===== src/rtl/fetch_stage_if.sv =====
// Fetch-stage bus bundle: instruction-cache handshake, control from
// decode/execute, and the IF/ID pipeline register outputs.
//   master : the fetch stage (drives ic_req/ic_addr and IF/ID outputs)
//   slave  : the environment (cache, decode, execute)
interface fetch_stage_if;
  logic        stall_D;
  logic        redirect;
  logic [31:0] redirect_pc;
  logic        ic_req;
  logic [31:0] ic_addr;
  logic        ic_ready;
  logic        ic_valid;
  logic [31:0] ic_instr;
  logic [31:0] instr_D;
  logic [31:0] pc_D;
  logic [31:0] pc_plus4_D;
  logic        valid_D;

  modport master (
    input  stall_D, redirect, redirect_pc, ic_ready, ic_valid, ic_instr,
    output ic_req, ic_addr, instr_D, pc_D, pc_plus4_D, valid_D
  );

  modport slave (
    output stall_D, redirect, redirect_pc, ic_ready, ic_valid, ic_instr,
    input  ic_req, ic_addr, instr_D, pc_D, pc_plus4_D, valid_D
  );
endinterface


===== src/rtl/fetch_stage.sv =====
// Instruction fetch stage with one outstanding I-cache request.
//   clk, rst : clock, asynchronous active-high reset
//   bus      : fetch_stage_if.master
//     stall_D, redirect, redirect_pc      - pipeline control in
//     ic_req/ic_addr/ic_ready             - cache request handshake
//     ic_valid/ic_instr                   - cache response
//     instr_D/pc_D/pc_plus4_D/valid_D     - registered IF/ID outputs
// A response arriving while decode is stalled is parked in a skid buffer
// (HOLD) until decode frees up. A redirect while a request is in flight
// sends the FSM to DROP so the stale response is discarded.
module fetch_stage #(
  parameter logic [31:0] RESET_PC  = 32'h0000_0000,
  parameter logic [31:0] NOP_INSTR = 32'h0000_0013
) (
  input  logic          clk,
  input  logic          rst,
  fetch_stage_if.master bus
);

  typedef enum logic [1:0] {ISSUE, WAIT, DROP, HOLD} state_e;

  state_e      state_q, state_d;
  logic [31:0] pc_f_q, pc_f_d;
  logic [31:0] skid_q, skid_d;
  logic [31:0] id_instr_q, id_instr_d;
  logic [31:0] id_pc_q, id_pc_d;
  logic [31:0] id_pc4_q, id_pc4_d;
  logic        id_valid_q, id_valid_d;

  logic        decode_free;
  logic        deliver;
  logic [31:0] deliver_instr;
  logic [31:0] pc_f_plus4;
  logic [31:0] redirect_tgt;

  assign decode_free  = ~id_valid_q | ~bus.stall_D;
  assign pc_f_plus4   = pc_f_q + 32'd4;
  assign redirect_tgt = bus.redirect_pc & ~32'h0000_0003;

  // Request is qualified by rst so it is low during an asynchronous reset.
  assign bus.ic_req     = (state_q == ISSUE) & ~bus.redirect & ~rst;
  assign bus.ic_addr    = pc_f_q;
  assign bus.instr_D    = id_instr_q;
  assign bus.pc_D       = id_pc_q;
  assign bus.pc_plus4_D = id_pc4_q;
  assign bus.valid_D    = id_valid_q;

  always_comb begin
    state_d       = state_q;
    pc_f_d        = pc_f_q;
    skid_d        = skid_q;
    id_instr_d    = id_instr_q;
    id_pc_d       = id_pc_q;
    id_pc4_d      = id_pc4_q;
    id_valid_d    = id_valid_q;
    deliver       = 1'b0;
    deliver_instr = bus.ic_instr;

    if (bus.redirect) begin
      // Redirect beats stall and any response arriving this cycle.
      pc_f_d     = redirect_tgt;
      id_valid_d = 1'b0;
      id_instr_d = NOP_INSTR;
      unique case (state_q)
        ISSUE:   state_d = ISSUE;
        WAIT:    state_d = bus.ic_valid ? ISSUE : DROP;
        DROP:    state_d = DROP;
        HOLD:    state_d = ISSUE;
        default: state_d = ISSUE;
      endcase
    end else begin
      unique case (state_q)
        ISSUE: begin
          if (bus.ic_ready) state_d = WAIT;
        end
        WAIT: begin
          if (bus.ic_valid) begin
            if (decode_free) begin
              deliver = 1'b1;
              state_d = ISSUE;
            end else begin
              skid_d  = bus.ic_instr;
              state_d = HOLD;
            end
          end
        end
        DROP: begin
          if (bus.ic_valid) state_d = ISSUE;
        end
        HOLD: begin
          if (!bus.stall_D) begin
            deliver       = 1'b1;
            deliver_instr = skid_q;
            state_d       = ISSUE;
          end
        end
        default: state_d = ISSUE;
      endcase

      if (deliver) begin
        id_instr_d = deliver_instr;
        id_pc_d    = pc_f_q;
        id_pc4_d   = pc_f_plus4;
        id_valid_d = 1'b1;
        pc_f_d     = pc_f_plus4;
      end else if (decode_free) begin
        id_valid_d = 1'b0;
        id_instr_d = NOP_INSTR;
      end
    end
  end

  always_ff @(posedge clk or posedge rst) begin
    if (rst) begin
      state_q    <= ISSUE;
      pc_f_q     <= RESET_PC;
      skid_q     <= '0;
      id_instr_q <= NOP_INSTR;
      id_pc_q    <= '0;
      id_pc4_q   <= '0;
      id_valid_q <= 1'b0;
    end else begin
      state_q    <= state_d;
      pc_f_q     <= pc_f_d;
      skid_q     <= skid_d;
      id_instr_q <= id_instr_d;
      id_pc_q    <= id_pc_d;
      id_pc4_q   <= id_pc4_d;
      id_valid_q <= id_valid_d;
    end
  end

endmodule


===== src/flat_wrapper.sv =====
// flat-port wrapper written by rule: the top's interface ports become plain ports
module fetch_stage_flat 
#(
  parameter logic [31:0] RESET_PC  = 32'h0000_0000,
  parameter logic [31:0] NOP_INSTR = 32'h0000_0013
)
  (clk, rst, bus_stall_D, bus_redirect, bus_redirect_pc, bus_ic_ready, bus_ic_valid, bus_ic_instr, bus_ic_req, bus_ic_addr, bus_instr_D, bus_pc_D, bus_pc_plus4_D, bus_valid_D);
  fetch_stage_if bus_i ();
  input  logic clk;
  input  logic rst;
  input wire logic [$bits(bus_i.stall_D)-1:0] bus_stall_D;
  input wire logic [$bits(bus_i.redirect)-1:0] bus_redirect;
  input wire logic [$bits(bus_i.redirect_pc)-1:0] bus_redirect_pc;
  input wire logic [$bits(bus_i.ic_ready)-1:0] bus_ic_ready;
  input wire logic [$bits(bus_i.ic_valid)-1:0] bus_ic_valid;
  input wire logic [$bits(bus_i.ic_instr)-1:0] bus_ic_instr;
  output wire logic [$bits(bus_i.ic_req)-1:0] bus_ic_req;
  output wire logic [$bits(bus_i.ic_addr)-1:0] bus_ic_addr;
  output wire logic [$bits(bus_i.instr_D)-1:0] bus_instr_D;
  output wire logic [$bits(bus_i.pc_D)-1:0] bus_pc_D;
  output wire logic [$bits(bus_i.pc_plus4_D)-1:0] bus_pc_plus4_D;
  output wire logic [$bits(bus_i.valid_D)-1:0] bus_valid_D;
  assign bus_i.stall_D = bus_stall_D;
  assign bus_i.redirect = bus_redirect;
  assign bus_i.redirect_pc = bus_redirect_pc;
  assign bus_i.ic_ready = bus_ic_ready;
  assign bus_i.ic_valid = bus_ic_valid;
  assign bus_i.ic_instr = bus_ic_instr;
  assign bus_ic_req = bus_i.ic_req;
  assign bus_ic_addr = bus_i.ic_addr;
  assign bus_instr_D = bus_i.instr_D;
  assign bus_pc_D = bus_i.pc_D;
  assign bus_pc_plus4_D = bus_i.pc_plus4_D;
  assign bus_valid_D = bus_i.valid_D;
  fetch_stage #(.RESET_PC(RESET_PC), .NOP_INSTR(NOP_INSTR)) u_core (.clk(clk), .rst(rst), .bus(bus_i));
endmodule

===== config.mk =====
export PLATFORM = ihp-sg13g2
export DESIGN_NAME = fetch_stage_flat
export DESIGN_NICKNAME = d
export VERILOG_FILES = /design/src/rtl/fetch_stage_if.sv /design/src/rtl/fetch_stage.sv /design/src/flat_wrapper.sv
export SDC_FILE = /design/constraint.sdc
export NUM_CORES = 1
export LEC_CHECK = 0
export BUFFER_PORTS_ARGS = -buffer_cell sg13g2_buf_1
export CAP_MARGIN = 30
export CORE_ASPECT_RATIO = 0.6
export CORE_UTILIZATION = 30
export CTS_CLUSTER_DIAMETER = 30
export DETAILED_ROUTE_END_ITERATION = 7
export GPL_ROUTABILITY_DRIVEN = 0
export PLACE_DENSITY_LB_ADDON = 0.3
export SLEW_MARGIN = 0
export SYNTH_ARGS = -nofsm -noshare
export SYNTH_HDL_FRONTEND = slang
export SYNTH_SLANG_ARGS = --single-unit

===== constraint.sdc =====
create_clock -name clk -period 5.78 [get_ports clk]
set_input_delay 0.867 -clock clk [delete_from_list [all_inputs] [get_ports clk]]
set_output_delay 0.867 -clock clk [all_outputs]
set_load 0.1 [all_outputs]

===== ihp-sg13g2_excerpts/config.mk =====
# From ihp-sg13g2/config.mk (excerpt)
# A value set with ?= is a default, which the design's own settings replace.
export DONT_USE_CELLS += \
sg13g2_lgcp_1 \
sg13g2_sighold \
sg13g2_slgcp_1 \
sg13g2_dfrbp_2
export IO_PLACER_V ?= Metal2
export IO_PLACER_H ?= Metal3
export CORE_MARGIN ?= 17.5
export PLACE_DENSITY ?= 0.65
export MIN_ROUTING_LAYER    ?= Metal2
export MAX_ROUTING_LAYER    ?= Metal5

===== ihp-sg13g2_excerpts/tech.lef =====
# From ihp-sg13g2/lef/sg13g2_tech.lef (excerpt)
LAYER Metal2
  TYPE ROUTING ;
  DIRECTION VERTICAL ;
  PITCH 0.48 ;
  WIDTH 0.20 ;
END Metal2
LAYER Metal3
  TYPE ROUTING ;
  DIRECTION HORIZONTAL ;
  PITCH 0.42 ;
  WIDTH 0.20 ;
END Metal3
LAYER Metal4
  TYPE ROUTING ;
  DIRECTION VERTICAL ;
  PITCH 0.48 ;
  WIDTH 0.20 ;
END Metal4
LAYER Metal5
  TYPE ROUTING ;
  DIRECTION HORIZONTAL ;
  PITCH 0.42 ;
  WIDTH 0.20 ;
END Metal5
# From ihp-sg13g2/lef/sg13g2_stdcell.lef (excerpt)
SITE CoreSite
  CLASS CORE ;
  SIZE 0.48 BY 3.78 ;
END CoreSite

===== ihp-sg13g2_excerpts/setRC.tcl =====
# From ihp-sg13g2/setRC.tcl (excerpt)
# Resistance in kohm and capacitance in pF, per um of wire. Final timing uses extracted values instead.
set_layer_rc -layer Metal2 -resistance 2.53519E-03 -capacitance 1.69121E-04
set_layer_rc -layer Metal3 -resistance 1.54329E-03 -capacitance 1.82832E-04
set_layer_rc -layer Metal4 -resistance 6.31424E-04 -capacitance 1.66454E-04
set_layer_rc -layer Metal5 -resistance 6.84051E-04 -capacitance 8.57431E-05
set_wire_rc -signal -resistance 2.07259E-03 -capacitance 1.73072E-04
set_wire_rc -clock -resistance 2.48603E-03 -capacitance 1.44812E-04

===== ihp-sg13g2_excerpts/cells.lib =====
/* Parts of the Liberty data used for synthesis and timing (excerpt, values as in the source). It
   holds, for a selection of cell families, the type with the most total area after synthesis (run
   1). Some cells of the worst setup path after synthesis (run 1) are included. Some of that path's
   arcs have their delay table, with only the index points near the path's slews and loads.
   Everything else is left out. */
/* ihp-sg13g2/lib/sg13g2_stdcell_typ_1p20V_25C.lib */
library (sg13g2_stdcell_typ_1p20V_25C) {
  delay_model : table_lookup;
  capacitive_load_unit (1,pf);
  leakage_power_unit : "1pW";
  time_unit : "1ns";
  voltage_unit : "1V";
  input_threshold_pct_fall : 50;
  input_threshold_pct_rise : 50;
  nom_temperature : 25;
  nom_voltage : 1.2;
  output_threshold_pct_fall : 50;
  output_threshold_pct_rise : 50;
  slew_lower_threshold_pct_fall : 20;
  slew_lower_threshold_pct_rise : 20;
  slew_upper_threshold_pct_fall : 80;
  slew_upper_threshold_pct_rise : 80;
  operating_conditions (sg13g2_stdcell_typ_1p20V_25C) {
    process : 1;
    temperature : 25;
    voltage : 1.2;
  }
  lu_table_template (TIMING_DELAY_7x7ds1) {
    variable_1 : input_net_transition;
    variable_2 : total_output_net_capacitance;
  }
  cell (sg13g2_buf_1) {
    area : 7.2576;
    pin (X) {
      direction : "output";
      function : "A";
      timing () {
        related_pin : "A";
        timing_sense : positive_unate;
        timing_type : combinational;
        cell_fall (TIMING_DELAY_7x7ds1) {
          index_1 ("0.0186, 0.0966, 0.174");
          index_2 ("0.0234, 0.039, 0.0648");
          values ( \
            "0.107891, 0.142774, 0.200168", \
            "0.142136, 0.177085, 0.234525", \
            "0.163464, 0.198522, 0.256115" \
          );
        }
      }
    }
    pin (A) {
      direction : "input";
      capacitance : 0.00226339;
      rise_capacitance : 0.00229273;
      fall_capacitance : 0.00223405;
    }
  }
  cell (sg13g2_buf_2) {
    area : 9.072;
    pin (X) {
      direction : "output";
      function : "A";
      timing () {
        related_pin : "A";
        timing_sense : positive_unate;
        timing_type : combinational;
        cell_fall (TIMING_DELAY_7x7ds1) {
          index_1 ("0.0186, 0.0966");
          index_2 ("0.001, 0.0468");
          values ( \
            "0.0610477, 0.122568", \
            "0.0973287, 0.160149" \
          );
        }
      }
    }
    pin (A) {
      direction : "input";
      capacitance : 0.00261926;
      rise_capacitance : 0.002663;
      fall_capacitance : 0.00257552;
    }
  }
  cell (sg13g2_dfrbpq_1) {
    area : 48.9888;
    cell_leakage_power : 510.516;
    pin (Q) {
      direction : "output";
      function : "IQ";
    }
    pin (CLK) {
      direction : "input";
      capacitance : 0.00276968;
      rise_capacitance : 0.00296935;
      fall_capacitance : 0.00253673;
    }
    pin (D) {
      direction : "input";
      capacitance : 0.00141962;
      rise_capacitance : 0.00140953;
      fall_capacitance : 0.00142972;
    }
    pin (RESET_B) {
      direction : "input";
      capacitance : 0.00508666;
      rise_capacitance : 0.00509659;
      fall_capacitance : 0.00507838;
    }
    ff (IQ,IQN) {
      clear : "RESET_B'";
      clocked_on : "CLK";
      next_state : "D";
    }
  }
  cell (sg13g2_mux2_1) {
    area : 18.144;
    cell_leakage_power : 246.339;
    pin (X) {
      direction : "output";
      function : "(!S*A0)+(S*A1)";
    }
    pin (A0) {
      direction : "input";
      capacitance : 0.00278055;
      rise_capacitance : 0.00282301;
      fall_capacitance : 0.00273808;
    }
    pin (A1) {
      direction : "input";
      capacitance : 0.00288461;
      rise_capacitance : 0.0029269;
      fall_capacitance : 0.00284232;
    }
    pin (S) {
      direction : "input";
      capacitance : 0.00505031;
      rise_capacitance : 0.00509659;
      fall_capacitance : 0.00500403;
    }
  }
  cell (sg13g2_nor2_1) {
    area : 7.2576;
    pin (Y) {
      direction : "output";
      function : "!(A+B)";
      timing () {
        related_pin : "B";
        timing_sense : negative_unate;
        timing_type : combinational;
        cell_rise (TIMING_DELAY_7x7ds1) {
          index_1 ("0.0186, 0.0966, 0.174");
          index_2 ("0.039, 0.0648, 0.108, 0.18");
          values ( \
            "0.257977, 0.406183, 0.654438, 1.06774", \
            "0.293381, 0.442158, 0.690831, 1.10461", \
            "0.327929, 0.476635, 0.725244, 1.14" \
          );
        }
      }
    }
    pin (A) {
      direction : "input";
      capacitance : 0.00304068;
      rise_capacitance : 0.00301218;
      fall_capacitance : 0.00306918;
    }
    pin (B) {
      direction : "input";
      capacitance : 0.00291906;
      rise_capacitance : 0.00299277;
      fall_capacitance : 0.00284534;
    }
  }
  cell (sg13g2_o21ai_1) {
    area : 9.072;
    cell_leakage_power : 126.64;
    pin (Y) {
      direction : "output";
      function : "!((A1+A2)*B1)";
    }
    pin (A1) {
      direction : "input";
      capacitance : 0.00337155;
      rise_capacitance : 0.00346418;
      fall_capacitance : 0.00327892;
    }
    pin (A2) {
      direction : "input";
      capacitance : 0.0033406;
      rise_capacitance : 0.00352754;
      fall_capacitance : 0.00315366;
    }
    pin (B1) {
      direction : "input";
      capacitance : 0.00320963;
      rise_capacitance : 0.00329962;
      fall_capacitance : 0.00311964;
    }
  }
  cell (sg13g2_or3_1) {
    area : 12.7008;
    pin (X) {
      direction : "output";
      function : "(A+B+C)";
      timing () {
        related_pin : "C";
        timing_sense : positive_unate;
        timing_type : combinational;
        cell_fall (TIMING_DELAY_7x7ds1) {
          index_1 ("0.0186, 0.0966");
          index_2 ("0.001, 0.0234");
          values ( \
            "0.11264, 0.18736", \
            "0.141305, 0.216676" \
          );
        }
      }
    }
    pin (A) {
      direction : "input";
      capacitance : 0.00259423;
      rise_capacitance : 0.00260481;
      fall_capacitance : 0.00258366;
    }
    pin (B) {
      direction : "input";
      capacitance : 0.00252763;
      rise_capacitance : 0.00256438;
      fall_capacitance : 0.00249088;
    }
    pin (C) {
      direction : "input";
      capacitance : 0.00240308;
      rise_capacitance : 0.00249939;
      fall_capacitance : 0.00230678;
    }
  }
  cell (sg13g2_xnor2_1) {
    area : 14.5152;
    cell_leakage_power : 194.767;
    pin (Y) {
      direction : "output";
      function : "!(A^B)";
    }
    pin (A) {
      direction : "input";
      capacitance : 0.00562179;
      rise_capacitance : 0.00565498;
      fall_capacitance : 0.0055886;
    }
    pin (B) {
      direction : "input";
      capacitance : 0.00508831;
      rise_capacitance : 0.00510961;
      fall_capacitance : 0.00506701;
    }
  }
}

After elaboration in Yosys (flattened, before gate mapping):

Cells that the tools add are included.

* $add $sub $neg: 1
* equality and inequality tests: 7
* mux-type cells: 24
* bitwise operators: 8
* reduce and logical (&&, ||, !) cells: 7

Operator list (count)
* $mux W32: 7
* $add A32 B3 Y32 const B: 1
* $mux W2: 7
* $ne A3 B3 Y1 const B: 4
* $pmux W2 S4: 1
* $reduce_and A4 Y1: 2
* $mux W1: 7
* $pmux W2 S3: 1
* $not A1 Y1: 5
* $eq A2 B2 Y1 const B: 2
* $reduce_bool A3 Y1: 1
* $and A1 B1 Y1: 2
* $eq A2 B1 Y1 const B: 1
* $logic_not A2 Y1: 1
* $pmux W1 S2: 1
* $reduce_and A2 Y1: 1
* $reduce_bool A2 Y1: 1
* $reduce_or A2 Y1: 1
* $or A1 B1 Y1: 1

* register bits after elaboration: 163
* output and inout port bits: 130
* logic and storage cells: 54

Depth between registers and ports, before layout:

Gate-level depths: netlist (run 1).

* depth in word-level cells: 8
* gate-level depth with buffers: 9
* mapped depth without buffers: 5

Worst setup path after synthesis (run 1):

No wires, ideal clock.

* path type: input-to-output
* start point: in bus_redirect
* end point: out bus_ic_req
* data arrival time: 1.854 ns
* required time: 4.913 ns
* slack: 3.059 ns
* cell stages on the path: 4
* buffers on the path: 2
* cell sequence: buf_2 > buf_1 > or3_1 > nor2_1

* word-level cells in the longest chain between the ends: 3

RTL lines
* start, declared: line flat_wrapper.sv:12 `input wire logic [$bits(bus_i.redirect)-1:0] bus_redirect;`
* $not A1 Y1 (no line)
* $and A1 B1 Y1 (2 in series): line fetch_stage.sv:41 `assign bus.ic_req = (state_q == ISSUE) & ~bus.redirect & ~rst;`
* end, declared: line flat_wrapper.sv:17 `output wire logic [$bits(bus_i.ic_req)-1:0] bus_ic_req;`

Every way passes these cells.

Final worst setup path (run 1):

Same ends and word-level chain as after synthesis.

The excerpt's cells in the synthesized netlist (run 1):

Instances and area
* dfrbpq_1: count 157, area 7691.2 sq um
* mux2_1: count 91, area 1651.1 sq um
* xnor2_1: count 42, area 609.6 sq um
* o21ai_1: count 60, area 544.3 sq um
* buf_1: count 51, area 370.1 sq um
* nor2_1: count 18, area 130.6 sq um
* buf_2: count 10, area 90.7 sq um
* or3_1: count 5, area 63.5 sq um
* other types (22): count 273, area 2515.2 sq um
* all cells: count 707, area 13666.6 sq um

Cell delays on the worst setup path before layout (run 1):

No wires, ideal clock.

* path type: input-to-output
* input arrival: 0.8670 ns

Arc by arc
* buf_2: arc A -> X, transitions fall -> fall, slew at the input 0.0000 ns, load capacitance 0.0246 pF, cell delay 0.0840 ns, output arrival 0.9510 ns
* buf_1: arc A -> X, transitions fall -> fall, slew at the input 0.0495 ns, load capacitance 0.0261 pF, cell delay 0.1275 ns, output arrival 1.0785 ns
* or3_1: arc C -> X, transitions fall -> fall, slew at the input 0.0881 ns, load capacitance 0.0060 pF, cell delay 0.1550 ns, output arrival 1.2335 ns
* nor2_1: arc B -> Y, transitions fall -> rise, slew at the input 0.0437 ns, load capacitance 0.1000 pF, cell delay 0.6201 ns, output arrival 1.8536 ns

* data arrival time: 1.8536 ns
* required time: 4.9130 ns
* slack: 3.0594 ns

==> results by group, run 1 <==
Worst setup path
  • Worst-path cell chain: buf_1 -> or3_1 -> nor2_1 -> buf_1
  • Crit path buffers/inverters: 2
  • Top delay family on crit path: buffers and inverters
  • Critical Path Start: bus_redirect
  • CP Data Arrival Time: between 1.5 and 2 ns
  • CP Capture Type: output port
  • Startpoint types: primary input
  • Critical Path Stages: 4
  • FF-to-FF path depth: 8
  • CP max FO: 6
  • Register-to-Register Setup Slack: between 3 and 4 ns
  • Crit-path most repeated cell: buf_1
  • R2R Path Start: u_core.state_q[1]
  • Max incr delay on CP: 0.35 ns
  • Worst EP required: 4.91 ns
  • Crit path to: bus_ic_req
  • Reg2reg end: u_core.bus.pc_D[7]
  • CP max stage cell: buf_1
  • Worst setup path class: primary input to output port

Timing
  • Worst Clk Skew: 0.00502 ns
  • Relative slew slack: 81.3%
  • Setup TNS: 0 ns
  • Worst-Margin Slew: 0.469 ns
  • Max Fclk: 404 MHz
  • RSZ-0062 raised after global routing: no
  • Max Slew Vio Count: 0
  • Final worst setup slack: 3.30 ns
  • Max-fanout violation count: 1
  • Final setup viols: 0
  • Minimum clock period after layout: 2.48 ns
  • Final Hold Fails: 0
  • Fin crit share: 42.9%

GRT
  • Overflow after GRT: 0
  • Initial antenna violation count: 0
  • First-pass GRT wire length: about 47 mm
  • Largest net degree at the start of global routing: 17
  • Vias in the first global route: around 6300
  • Tot GR Track Use: 6.55%

Floorplan
  • Num rows: between 40 and 50
  • Tapcell Cnt: 0
  • I/O pins: 200
  • Die Y: 200 um
  • Die ar.: 62200 um2
  • Die W: about 310 um
  • Initial core utilization: 30.6%
  • Area of the core: 44700 um2

Detailed routing
  • First-pass iteration count of the detailed router: 4
  • ANT nets after route: 0
  • Via count: 5632
  • DRC viols: 0
  • WL final: slightly above 30 mm
  • DR WL/cell: 32.0 um
  • Via-to-Cell Ratio: 5.82
  • Starting DRT DRC Count: 190

Clocking
  • CTS Buf Count: 49
  • CTS tree: built
  • Count of cells resized by post-cts repair: 0
  • Clock Sinks: 157
  • Longest Clk Path Bufs: 3
  • Setup Buffers After CTS: 0
  • CTS Root Cell: buf_8
  • # H-tree levels: 5
  • Skew-Pair Late Insertion Delay: 0.37 ns
  • Clock-pin slew on the worst setup and hold paths: 0.02 ns
  • CTS hold repair buffers: 0

Synth
  • Yosys reg bits: 157
  • Synth unique cells: 30
  • Ys Warns: 1
  • Syn Std Cell Area: 13700 um2
  • Largest area contributor in the netlist: dfrbpq_1
  • Syn Area/Cell: between 15 and 20 um2
  • Post-synthesis sequential area ratio: 56.3%
  • Synth top area share: a little under three fifths
  • Cells after Synth: just over 700
  • Synth top area cells: dfrbpq_1 56%, mux2_1 12%, xnor2_1 4.5%

Placement
  • # port buffers: 191
  • Detail Placement HPWL: 24.1 mm
  • Post-place setup slack: ~3.0 ns

Layout
  • Fillers: 2853
  • P&R area growth vs syn: 21.1%
  • Commonest non-fill, non-tap cell in the layout: buf_1
  • Final antenna diode count: 0
  • Most frequent cells in the layout: 275 x buf_1, 157 x dfrbpq_1, 91 x mux2_1
  • NumNets Final: a little over 1000
  • Fraction of layout cells with a size suffix above 1: 5.17%

Power and ir drop
  • Static Leak: 1850 nW
  • Peak supply drop: 4660 uV
  • Total power: 4.54 mW
  • Pwr Density: 274 nW/um2

Job
  • Max Cap Viol: 0

Status
  • Failing checks: fanout limit
  • Status: finished with violations

Min path
  • Min-Delay Path Class: flop to flop
==> flip-flops by register name, summed over array words and instances (netlist names) <==
signal / cells
u_core.bus.valid_D: 1
u_core.state_q: 2
u_core.bus.pc_plus4_D: 30
u_core.bus.pc_D: 30
u_core.bus.ic_addr: 30
u_core.skid_q: 32
u_core.bus.instr_D: 32
==> synthesized netlist by cell type <==
master and count:
or4_1 2, nor4_1 15, inv_1 39, buf_1 51
buf_8 5, and2_1 4, nor2b_1 9, a21oi_1 9
o21ai_1 60, xor2_1 7, nand3_1 16, or3_1 5
buf_4 6, nand4_1 9, a21o_1 1, tielo 1
nand3b_1 2, and3_1 3, nand2_1 74, nor2_1 18
mux2_1 91, dfrbpq_1 157, a22oi_1 35, nor3_1 20
xnor2_1 42, and4_1 4, nand2b_1 7, or2_1 4
buf_2 10, nor4_2 1
==> tightest hold or removal path, stage by stage (launching register included) <==
cell and delay [ns]:
dfrbpq_1 0.17, nand2_1 0.03, o21ai_1 0.04
==> where the power goes <==
part,internal [mW],switching [mW],total [mW]
clock network,0.822,0.377,1.20
registers,1.89,0.121,2.01
logic,0.251,1.07,1.32
==> per-stage QoR <==
step / hold WS, ns / area [um2] / std cells / utilization, %
after floorplan: 0.262 / 13700 / 712 / -
after CTS: 0.283 / 16600 / 967 / 37.0
after global placement: 0.274 / 15000 / 915 / 33.6
final: 0.277 / 16600 / 967 / 37.0
after detailed placement: 0.276 / 15000 / 915 / 33.6
after global routing: 0.291 / 16600 / 967 / 37.0
==> logic make-up after synthesis <==
| group | share of synthesized area [%] |
|---|---|
| AOI/OAI and AO/OA | 7.45 |
| and+or+nand+nor | 12.5 |
| DFF | 56.3 |
| other | 0.0531 |
| buffers and inverters | 6.43 |
| muxes | 12.1 |
| xor gates and xnor gates | 5.20 |
==> metal layers <==
layer	wire (um)	up-vias	global-route usage (%)
Metal5	0	-	0
Metal4	178	0	0
Metal1	-	3045	-
Metal3	15200	37	11.9
Metal2	15500	2550	14.5
==> worst min path at each step <==
stage / start / end / slack, ns / cells past startpoint
CTS: u_core.bus.pc_plus4_D[19] / u_core.bus.pc_plus4_D[19] / 0.28 / 2
detailed placement: u_core.bus.pc_plus4_D[19] / u_core.bus.pc_plus4_D[19] / 0.28 / 2
finish: u_core.bus.pc_plus4_D[12] / u_core.bus.pc_plus4_D[12] / 0.28 / 2
global placement: u_core.bus.pc_plus4_D[23] / u_core.bus.pc_plus4_D[23] / 0.27 / 2
floorplan: u_core.bus.instr_D[0] / u_core.bus.instr_D[0] / 0.26 / 2
global route: u_core.bus.pc_plus4_D[8] / u_core.bus.pc_plus4_D[8] / 0.29 / 2
==> layout make-up <==
cell class / instances / area, um2 / area share [%]
clock buffers: 49 / 1500 / 9.09
clock inverters: 3 / 16.3 / 0.0986
inverters: 39 / 212 / 1.28
multi-input cells: 438 / 5090 / 30.8
flip-flops and latches: 157 / 7690 / 46.5
tie cells: 6 / 43.5 / 0.263
repair buffers: 275 / 2000 / 12.1
No activity file was read; power rests on OpenSTA's default activity.
==> run 2: changes to the inputs <==
- ABC_AREA: unset -> 1
- clock period: 5.78 -> 2.6 ns (I/O delays scaled with it)
==> results by group, run 2 <==
Synth
  • Synth unique cells: 24 (-20%)
  • Synth top area cells: dfrbpq_1 60%, nand2_1 11%, o21ai_1 9.2%
  • Cells after Synth: 801 (+13%)
  • Post-synthesis sequential area ratio: 60.3% (+4.1 points)
  • Syn Std Cell Area: 12700 um2 (-6.7%)
  • Largest area contributor in the netlist: dfrbpq_1
  • Top cells by count, synth: 193 x nand2_1, 157 x dfrbpq_1, 129 x o21ai_1
  • Ys Warns: 1 (unchanged)
  • Syn Area/Cell: 15.9 um2 (-18%)
  • Prevailing post-synth register cell: dfrbpq_1
  • Synth top area share: 60.3% (+4.1 points)
  • Most common cell in the synthesized netlist: nand2_1
  • Yosys reg bits: 157 (unchanged)

Status
  • Status: finished with violations
  • Failing checks: fanout limit

Worst setup path
  • Startpoint types: flop
  • FF-to-FF path depth: 12 (+4)
  • Worst EP required: 2.85 ns (-2.06 ns)
  • Max incr delay on CP: 0.27 ns (-0.08 ns)
  • Worst setup path class: flop to flop
  • CP max stage cell: nand4_1
  • Crit-path most repeated cell: nor3_2
  • Crit path buffers/inverters: 1 (-1)
  • Register-to-Register Setup Slack: 0.49 ns (-3.27 ns)
  • Worst-path cell chain: nand2_2 -> nor3_2 -> nand4_1 -> nor3_2 -> nand4_1 -> nor3_2 -> buf_1 -> nand2_1 -> nor2b_1 -> nor2_1 -> nand2_1 -> o21ai_1
  • CP Capture Type: flop
  • CP Data Arrival Time: 2.35 ns (+0.74 ns)
  • CP max FO: 6 (unchanged)
  • Top delay family on crit path: simple AND/OR/NAND/NOR gates
  • R2R Path Start: u_core.bus.ic_addr[2]
  • Reg2reg end: u_core.bus.pc_plus4_D[29]

Detailed routing
  • ANT nets after route: 0 (unchanged)
  • WL Metal3: 15.1 mm (-0.83%)
  • Via-to-Cell Ratio: 5.55 (-4.8%)
  • First-pass iteration count of the detailed router: 4 (unchanged)
  • WL final: 29.9 mm (-3.1%)
  • Metal2 wire length: 14.6 mm (-5.9%)
  • Via count: 6041 (+7.3%)
  • Metal4 WL post-DR: 256 um (+44%)
  • DRC viols: 0 (unchanged)
  • Starting DRT DRC Count: 150 (-21%)
  • DR WL/cell: 27.5 um (-14%)

Power and ir drop
  • Internal power: 6.50 mW (+120%)
  • Switching pwr: 3.68 mW (+130%)
  • Pwr Density: 636 nW/um2 (+130%)
  • Sw frac: 36.1% (+1.6 points)
  • Peak supply drop: 9210 uV (+98%)
  • Sequential Power Share: 43.7% (-0.7 points)
  • Static Leak: 1650 nW (-11%)
  • Combinational power share: 30.2% (+1.1 points)
  • Clk pwr share: 26.1% (-0.4 points)

Timing
  • Final worst setup slack: 0.492 ns (-2.81 ns)
  • Max Slew Vio Count: 0 (unchanged)
  • Relative slew slack: 80.7% (-0.56 points)
  • Max-fanout violation count: 1 (unchanged)
  • Minimum clock period after layout: 2.11 ns
  • Final setup viols: 0 (unchanged)
  • Setup TNS: 0 ns (unchanged)
  • Worst-Margin Slew: 0.483 ns (+0.0140 ns)
  • WHS: 0.212 ns (-0.0656 ns)
  • Final Hold Fails: 0 (unchanged)
  • Fin crit share: 81.1%
  • Max Fclk: 474 MHz
  • RSZ-0062 raised after global routing: no
  • Worst Clk Skew: 0.00554 ns (+0.000520 ns)

Clocking
  • CTS Buf Count: 49 (unchanged)
  • CTS tree: built
  • Longest Clk Path Bufs: 3 (unchanged)
  • Setup Buffers After CTS: 0 (unchanged)
  • Clock-pin slew on the worst setup and hold paths: 0.03 ns (about the same)
  • Count of cells resized by post-cts repair: 0 (unchanged)
  • # H-tree levels: 5 (unchanged)
  • CTS hold repair buffers: 0 (unchanged)
  • CTS Root Cell: buf_8
  • Clock Sinks: 157 (unchanged)
  • Skew-Pair Late Insertion Delay: 0.37 ns (about the same)

Min path
  • Hold_sp: bus_ic_instr[14]
  • Hold path depth: 3 (+1)
  • Hold Path Sink: u_core.skid_q[14]
  • Min-Delay Path Class: primary input to flop

GRT
  • Overflow after GRT: 0 (unchanged)
  • Largest net degree at the start of global routing: 17 (unchanged)
  • Tot GR Track Use: 6.75% (+0.20 points)
  • First-pass GRT wire length: 46.1 mm (-0.82%)
  • Vias in the first global route: 6655 (+5.8%)
  • Initial antenna violation count: 0 (unchanged)

Floorplan
  • Die W: 301 um (-3.0%)
  • Num rows: 41 (-4.7%)
  • I/O pins: 200 (unchanged)
  • Die ar.: 58600 um2 (-5.8%)
  • Initial core utilization: 31.0% (+0.41 points)
  • Tapcell Cnt: 0 (unchanged)
  • Area of the core: 41100 um2 (-8.0%)
  • Die Y: 195 um (-2.8%)

Layout
  • Fraction of layout cells with a size suffix above 1: 5.69% (+0.52 points)
  • Multi-input logic area: 4120 um2 (-19%)
  • Final antenna diode count: 0 (unchanged)
  • NumNets Final: 1158 (+12%)
  • Most frequent cells in the layout: 270 x buf_1, 193 x nand2_1, 157 x dfrbpq_1
  • Commonest non-fill, non-tap cell in the layout: buf_1
  • Fillers: 2618 (-8.2%)
  • P&R area growth vs syn: 25.5%
  • Area occupied by registers: 7690 um2 (unchanged)

Placement
  • # port buffers: 191 (unchanged)
  • Detail Placement HPWL: 24.0 mm (-0.14%)
  • Post-place setup slack: 0.390 ns (-2.57 ns)

Job
  • Max Cap Viol: 0 (unchanged)
run 2: worst register-to-register path: stages, from the launching register on:
cell      delay [ns]
dfrbpq_1        0.22
nand2_2         0.11
nor3_2          0.16
nand4_1         0.25
nor3_2          0.20
nand4_1         0.27
nor3_2          0.27
buf_1           0.19
nand2_1         0.09
nor2b_1         0.07
nor2_1          0.04
nand2_1         0.07
o21ai_1         0.05
run 2: final cells by class:
| cell class | count | share of cell area (%) |
|---|---|---|
| clock inverter | 3 | 0.102 |
| sequential | 157 | 48.1 |
| inverter | 108 | 3.70 |
| timing repair buffer | 277 | 12.7 |
| multi-input combinational | 489 | 25.8 |
| tie | 6 | 0.272 |
| clock buffer | 49 | 9.40 |
run 2: power by group through the flow:
stage / clock network [mW] / logic [mW] / registers [mW]
finish: 2.66 / 3.08 / 4.44
detailed placement: 0 / 3.11 / 4.48
floorplan: 0 / 0.656 / 6.29
global placement: 0 / 3.11 / 4.47
CTS: 2.69 / 3.12 / 4.46
global route: 2.80 / 3.26 / 4.51
run 2: worst max-delay path by stage:
| stage | from | endpoint | slack [ns] | cells past startpoint |
|---|---|---|---|---|
| 3_5_place_dp | u_core.bus.ic_addr[2] | u_core.bus.pc_plus4_D[29] | 0.39 | 12 |
| 5_1_grt | u_core.bus.ic_addr[2] | u_core.bus.pc_plus4_D[29] | 0.08 | 12 |
| 4_1_cts | u_core.bus.ic_addr[2] | u_core.bus.pc_plus4_D[29] | 0.38 | 12 |
| 3_3_place_gp | u_core.bus.ic_addr[2] | u_core.bus.pc_plus4_D[29] | 0.44 | 12 |
| 6_report | u_core.bus.ic_addr[2] | u_core.bus.pc_plus4_D[29] | 0.49 | 12 |
| 2_1_floorplan | u_core.bus.ic_addr[2] | u_core.bus.ic_addr[24] | 0.58 | 10 |
run 2: layer usage:
layer,vias up,share of wire [%],global-route usage [%]
Metal5,-,0,0
Metal2,2729,49,14.6
Metal3,38,50,12.5
Metal1,3274,-,-
Metal4,0,0.85,0
run 2: cells by family (layout without fill, tap and decap cells):
logic type                Yosys count  after routing  synth area share [%]
DFF                               157            157                  60.3
xor gates and xnor gates            1              1                 0.114
AOI/OAI and AO/OA                 177            177                  12.8
other                               1              6                0.0569
muxes                               4              4                 0.569
and+or+nand+nor                   307            307                  18.9
buffers and inverters             154            437                  7.26
run 2: per-stage QoR:
step / area (um2) / cells / power (mW) / utilization [%]
after floorplan: 12800 / 806 / 6.94 / -
after global placement: 14500 / 1037 / 7.57 / 35.2
after detailed placement: 14500 / 1037 / 7.59 / 35.2
after CTS: 16000 / 1089 / 10.3 / 38.9
after global routing: 16000 / 1089 / 10.6 / 38.9
final: 16000 / 1089 / 10.2 / 38.9
==> run 3: changes to the inputs <==
- ABC_AREA: 1 -> 0
- clock period: 2.6 -> 2 ns (I/O delays scaled with it)
==> results by group, run 3 (same netlist as run 1, synthesis figures left out) <==
Status
  • Status: finished with violations
  • Failing checks: fanout limit

Floorplan
  • Initial core utilization: 30.6% (-0.41 points)
  • Area of the core: 44700 um2 (+8.7%)
  • Die ar.: 62200 um2 (+6.1%)
  • Die W: 311 um (+3.1%)
  • Die Y: 200 um (+2.9%)
  • I/O pins: 200 (unchanged)
  • Tapcell Cnt: 0 (unchanged)
  • Num rows: 43 (+4.9%)

Placement
  • # port buffers: 191 (unchanged)
  • Detail Placement HPWL: 25.2 mm (+4.8%)

Timing
  • Fin crit share: 84.3% (+3.2 points)
  • Worst Clk Skew: 0.00675 ns (+0.00121 ns)
  • Final setup viols: 0 (unchanged)
  • Minimum clock period after layout: 1.69 ns (-0.422 ns)
  • Max-fanout violation count: 1 (unchanged)
  • Max Fclk: 593 MHz (+25%)
  • Worst-Margin Slew: 0.494 ns (+0.0106 ns)
  • Relative slew slack: 80.3% (-0.42 points)
  • RSZ-0062 raised after global routing: no
  • Max Slew Vio Count: 0 (unchanged)
  • Setup TNS: 0 ns (unchanged)
  • WHS: 0.0876 ns (-0.124 ns)
  • Final Hold Fails: 0 (unchanged)

Detailed routing
  • WL final: 32.1 mm (+7.1%)
  • DRC viols: 0 (unchanged)
  • Via count: 5688 (-5.8%)
  • First-pass iteration count of the detailed router: 5 (+1)
  • Starting DRT DRC Count: 167 (+11%)
  • DR WL/cell: 32.4 um (+18%)
  • ANT nets after route: 0 (unchanged)
  • Via-to-Cell Ratio: 5.75 (+3.6%)

Min path
  • Min-Delay Path Class: primary input to flop
  • Hold path depth: 3 (unchanged)

Clocking
  • CTS tree: built
  • Setup Buffers After CTS: 0 (unchanged)
  • # H-tree levels: 5 (unchanged)
  • Count of cells resized by post-cts repair: 0 (unchanged)
  • Clock-pin slew on the worst setup and hold paths: 0.03 ns (about the same)
  • Longest Clk Path Bufs: 3 (unchanged)
  • Clock Sinks: 157 (unchanged)
  • CTS hold repair buffers: 0 (unchanged)
  • CTS Buf Count: 49 (unchanged)
  • CTS Root Cell: buf_8
  • Skew-Pair Late Insertion Delay: 0.37 ns (about the same)

Layout
  • P&R area growth vs syn: 22.8%
  • Fillers: 2820 (+7.7%)
  • NumNets Final: 1059 (-8.5%)
  • Final antenna diode count: 0 (unchanged)
  • Fraction of layout cells with a size suffix above 1: 6.87% (+1.2 points)
  • Commonest non-fill, non-tap cell in the layout: buf_1
  • Most frequent cells in the layout: 281 x buf_1, 157 x dfrbpq_1, 91 x mux2_1

GRT
  • First-pass GRT wire length: 47.6 mm (+3.3%)
  • Initial antenna violation count: 0 (unchanged)
  • Tot GR Track Use: 6.78% (+0.032 points)
  • Metal2 GRT Util: 14.7% (+0.080 points)
  • Metal4 GRT Util: 0% (unchanged)
  • Metal3 Use GR: 12.6% (+0.11 points)
  • Overflow after GRT: 0 (unchanged)
  • Gr busiest metal: Metal2
  • Largest net degree at the start of global routing: 17 (unchanged)
  • Vias in the first global route: 6392 (-4.0%)

Worst setup path
  • FF-to-FF path depth: 7 (-5)
  • CP Capture Type: flop
  • CP max FO: 8 (+2)
  • Worst EP required: 2.25 ns (-0.60 ns)
  • CP Data Arrival Time: 1.94 ns (-0.41 ns)
  • Startpoint types: flop
  • Worst setup path class: flop to flop

Power and ir drop
  • Pwr Density: 783 nW/um2 (+23%)
  • Peak supply drop: 9230 uV (+0.16%)
  • Static Leak: 1840 nW (+11%)

Job
  • Max Cap Viol: 0 (unchanged)
==> run 3: cell count changes in the layout (fill, tap and decap cells not counted), sizes merged, moves of 14 or more <==
| cell | change |
|---|---|
| a21oi | -29 |
| mux2 | +87 |
| a22oi | +27 |
| nor4 | +15 |
| nand3 | -32 |
| nand2 | -120 |
| inv | -69 |
| nor3 | +14 |
| buf | +21 |
| o21ai | -69 |
| nor2 | -24 |
| xnor2 | +41 |
==> run 3: layout make-up <==
class,instances,area (um2),area share (%)
clock inverters,3,16.3,0.0973
inverters,39,214,1.28
clock buffers,49,1500,8.96
multi-input cells,438,5090,30.3
tie cells,6,43.5,0.259
repair buffers,298,2220,13.2
flip-flops and latches,157,7690,45.8
==> run 3: stage by stage <==
| step | power, mW | worst slack [ns] | area, um2 | instances | util [%] |
|---|---|---|---|---|---|
| 2_1_floorplan | 9.03 | 0.129 | 13700 | 712 | - |
| 3_3_place_gp | 9.74 | 0.296 | 15300 | 938 | 34.1 |
| 3_5_place_dp | 9.77 | 0.315 | 15300 | 938 | 34.1 |
| 4_1_cts | 13.3 | 0.290 | 16800 | 990 | 37.5 |
| 5_1_grt | 13.6 | 0.198 | 16800 | 990 | 37.5 |
| 6_report | 13.1 | 0.314 | 16800 | 990 | 37.5 |
==> run 3: worst paths after layout <==
path,from,to,slack [ns]
worst max-delay path,u_core.bus.ic_addr[13],u_core.bus.ic_addr[22],0.31
worst min register to register,u_core.bus.pc_plus4_D[8],u_core.bus.pc_plus4_D[8],0.28
max in group asynchronous,rst,u_core.bus.pc_D[13],1.10
min in group asynchronous,rst,u_core.state_q[0],0.21
worst max register to register,u_core.bus.ic_addr[13],u_core.bus.ic_addr[22],0.31
worst min-delay path,bus_redirect_pc[14],u_core.bus.ic_addr[14],0.09
==> run 3: power by group <==
group,switching (mW),total [mW],internal [mW]
logic,3.13,3.88,0.750
clock network,1.09,3.47,2.37
registers,0.329,5.80,5.47
==> run 3: worst max-delay path, stage by stage, from the launching register on <==
cell and delay [ns]:
dfrbpq_1 0.25, nand4_1 0.26, or3_1 0.31, buf_2 0.16
buf_1 0.15, or3_1 0.22, or4_1 0.18, nand3_1 0.04
==> run 3: metal layers <==
layer   share of wire, %  wire length [um]
Metal2                49             15800
Metal3                50             16100
Metal4              0.30                95
Metal5                 0                 0
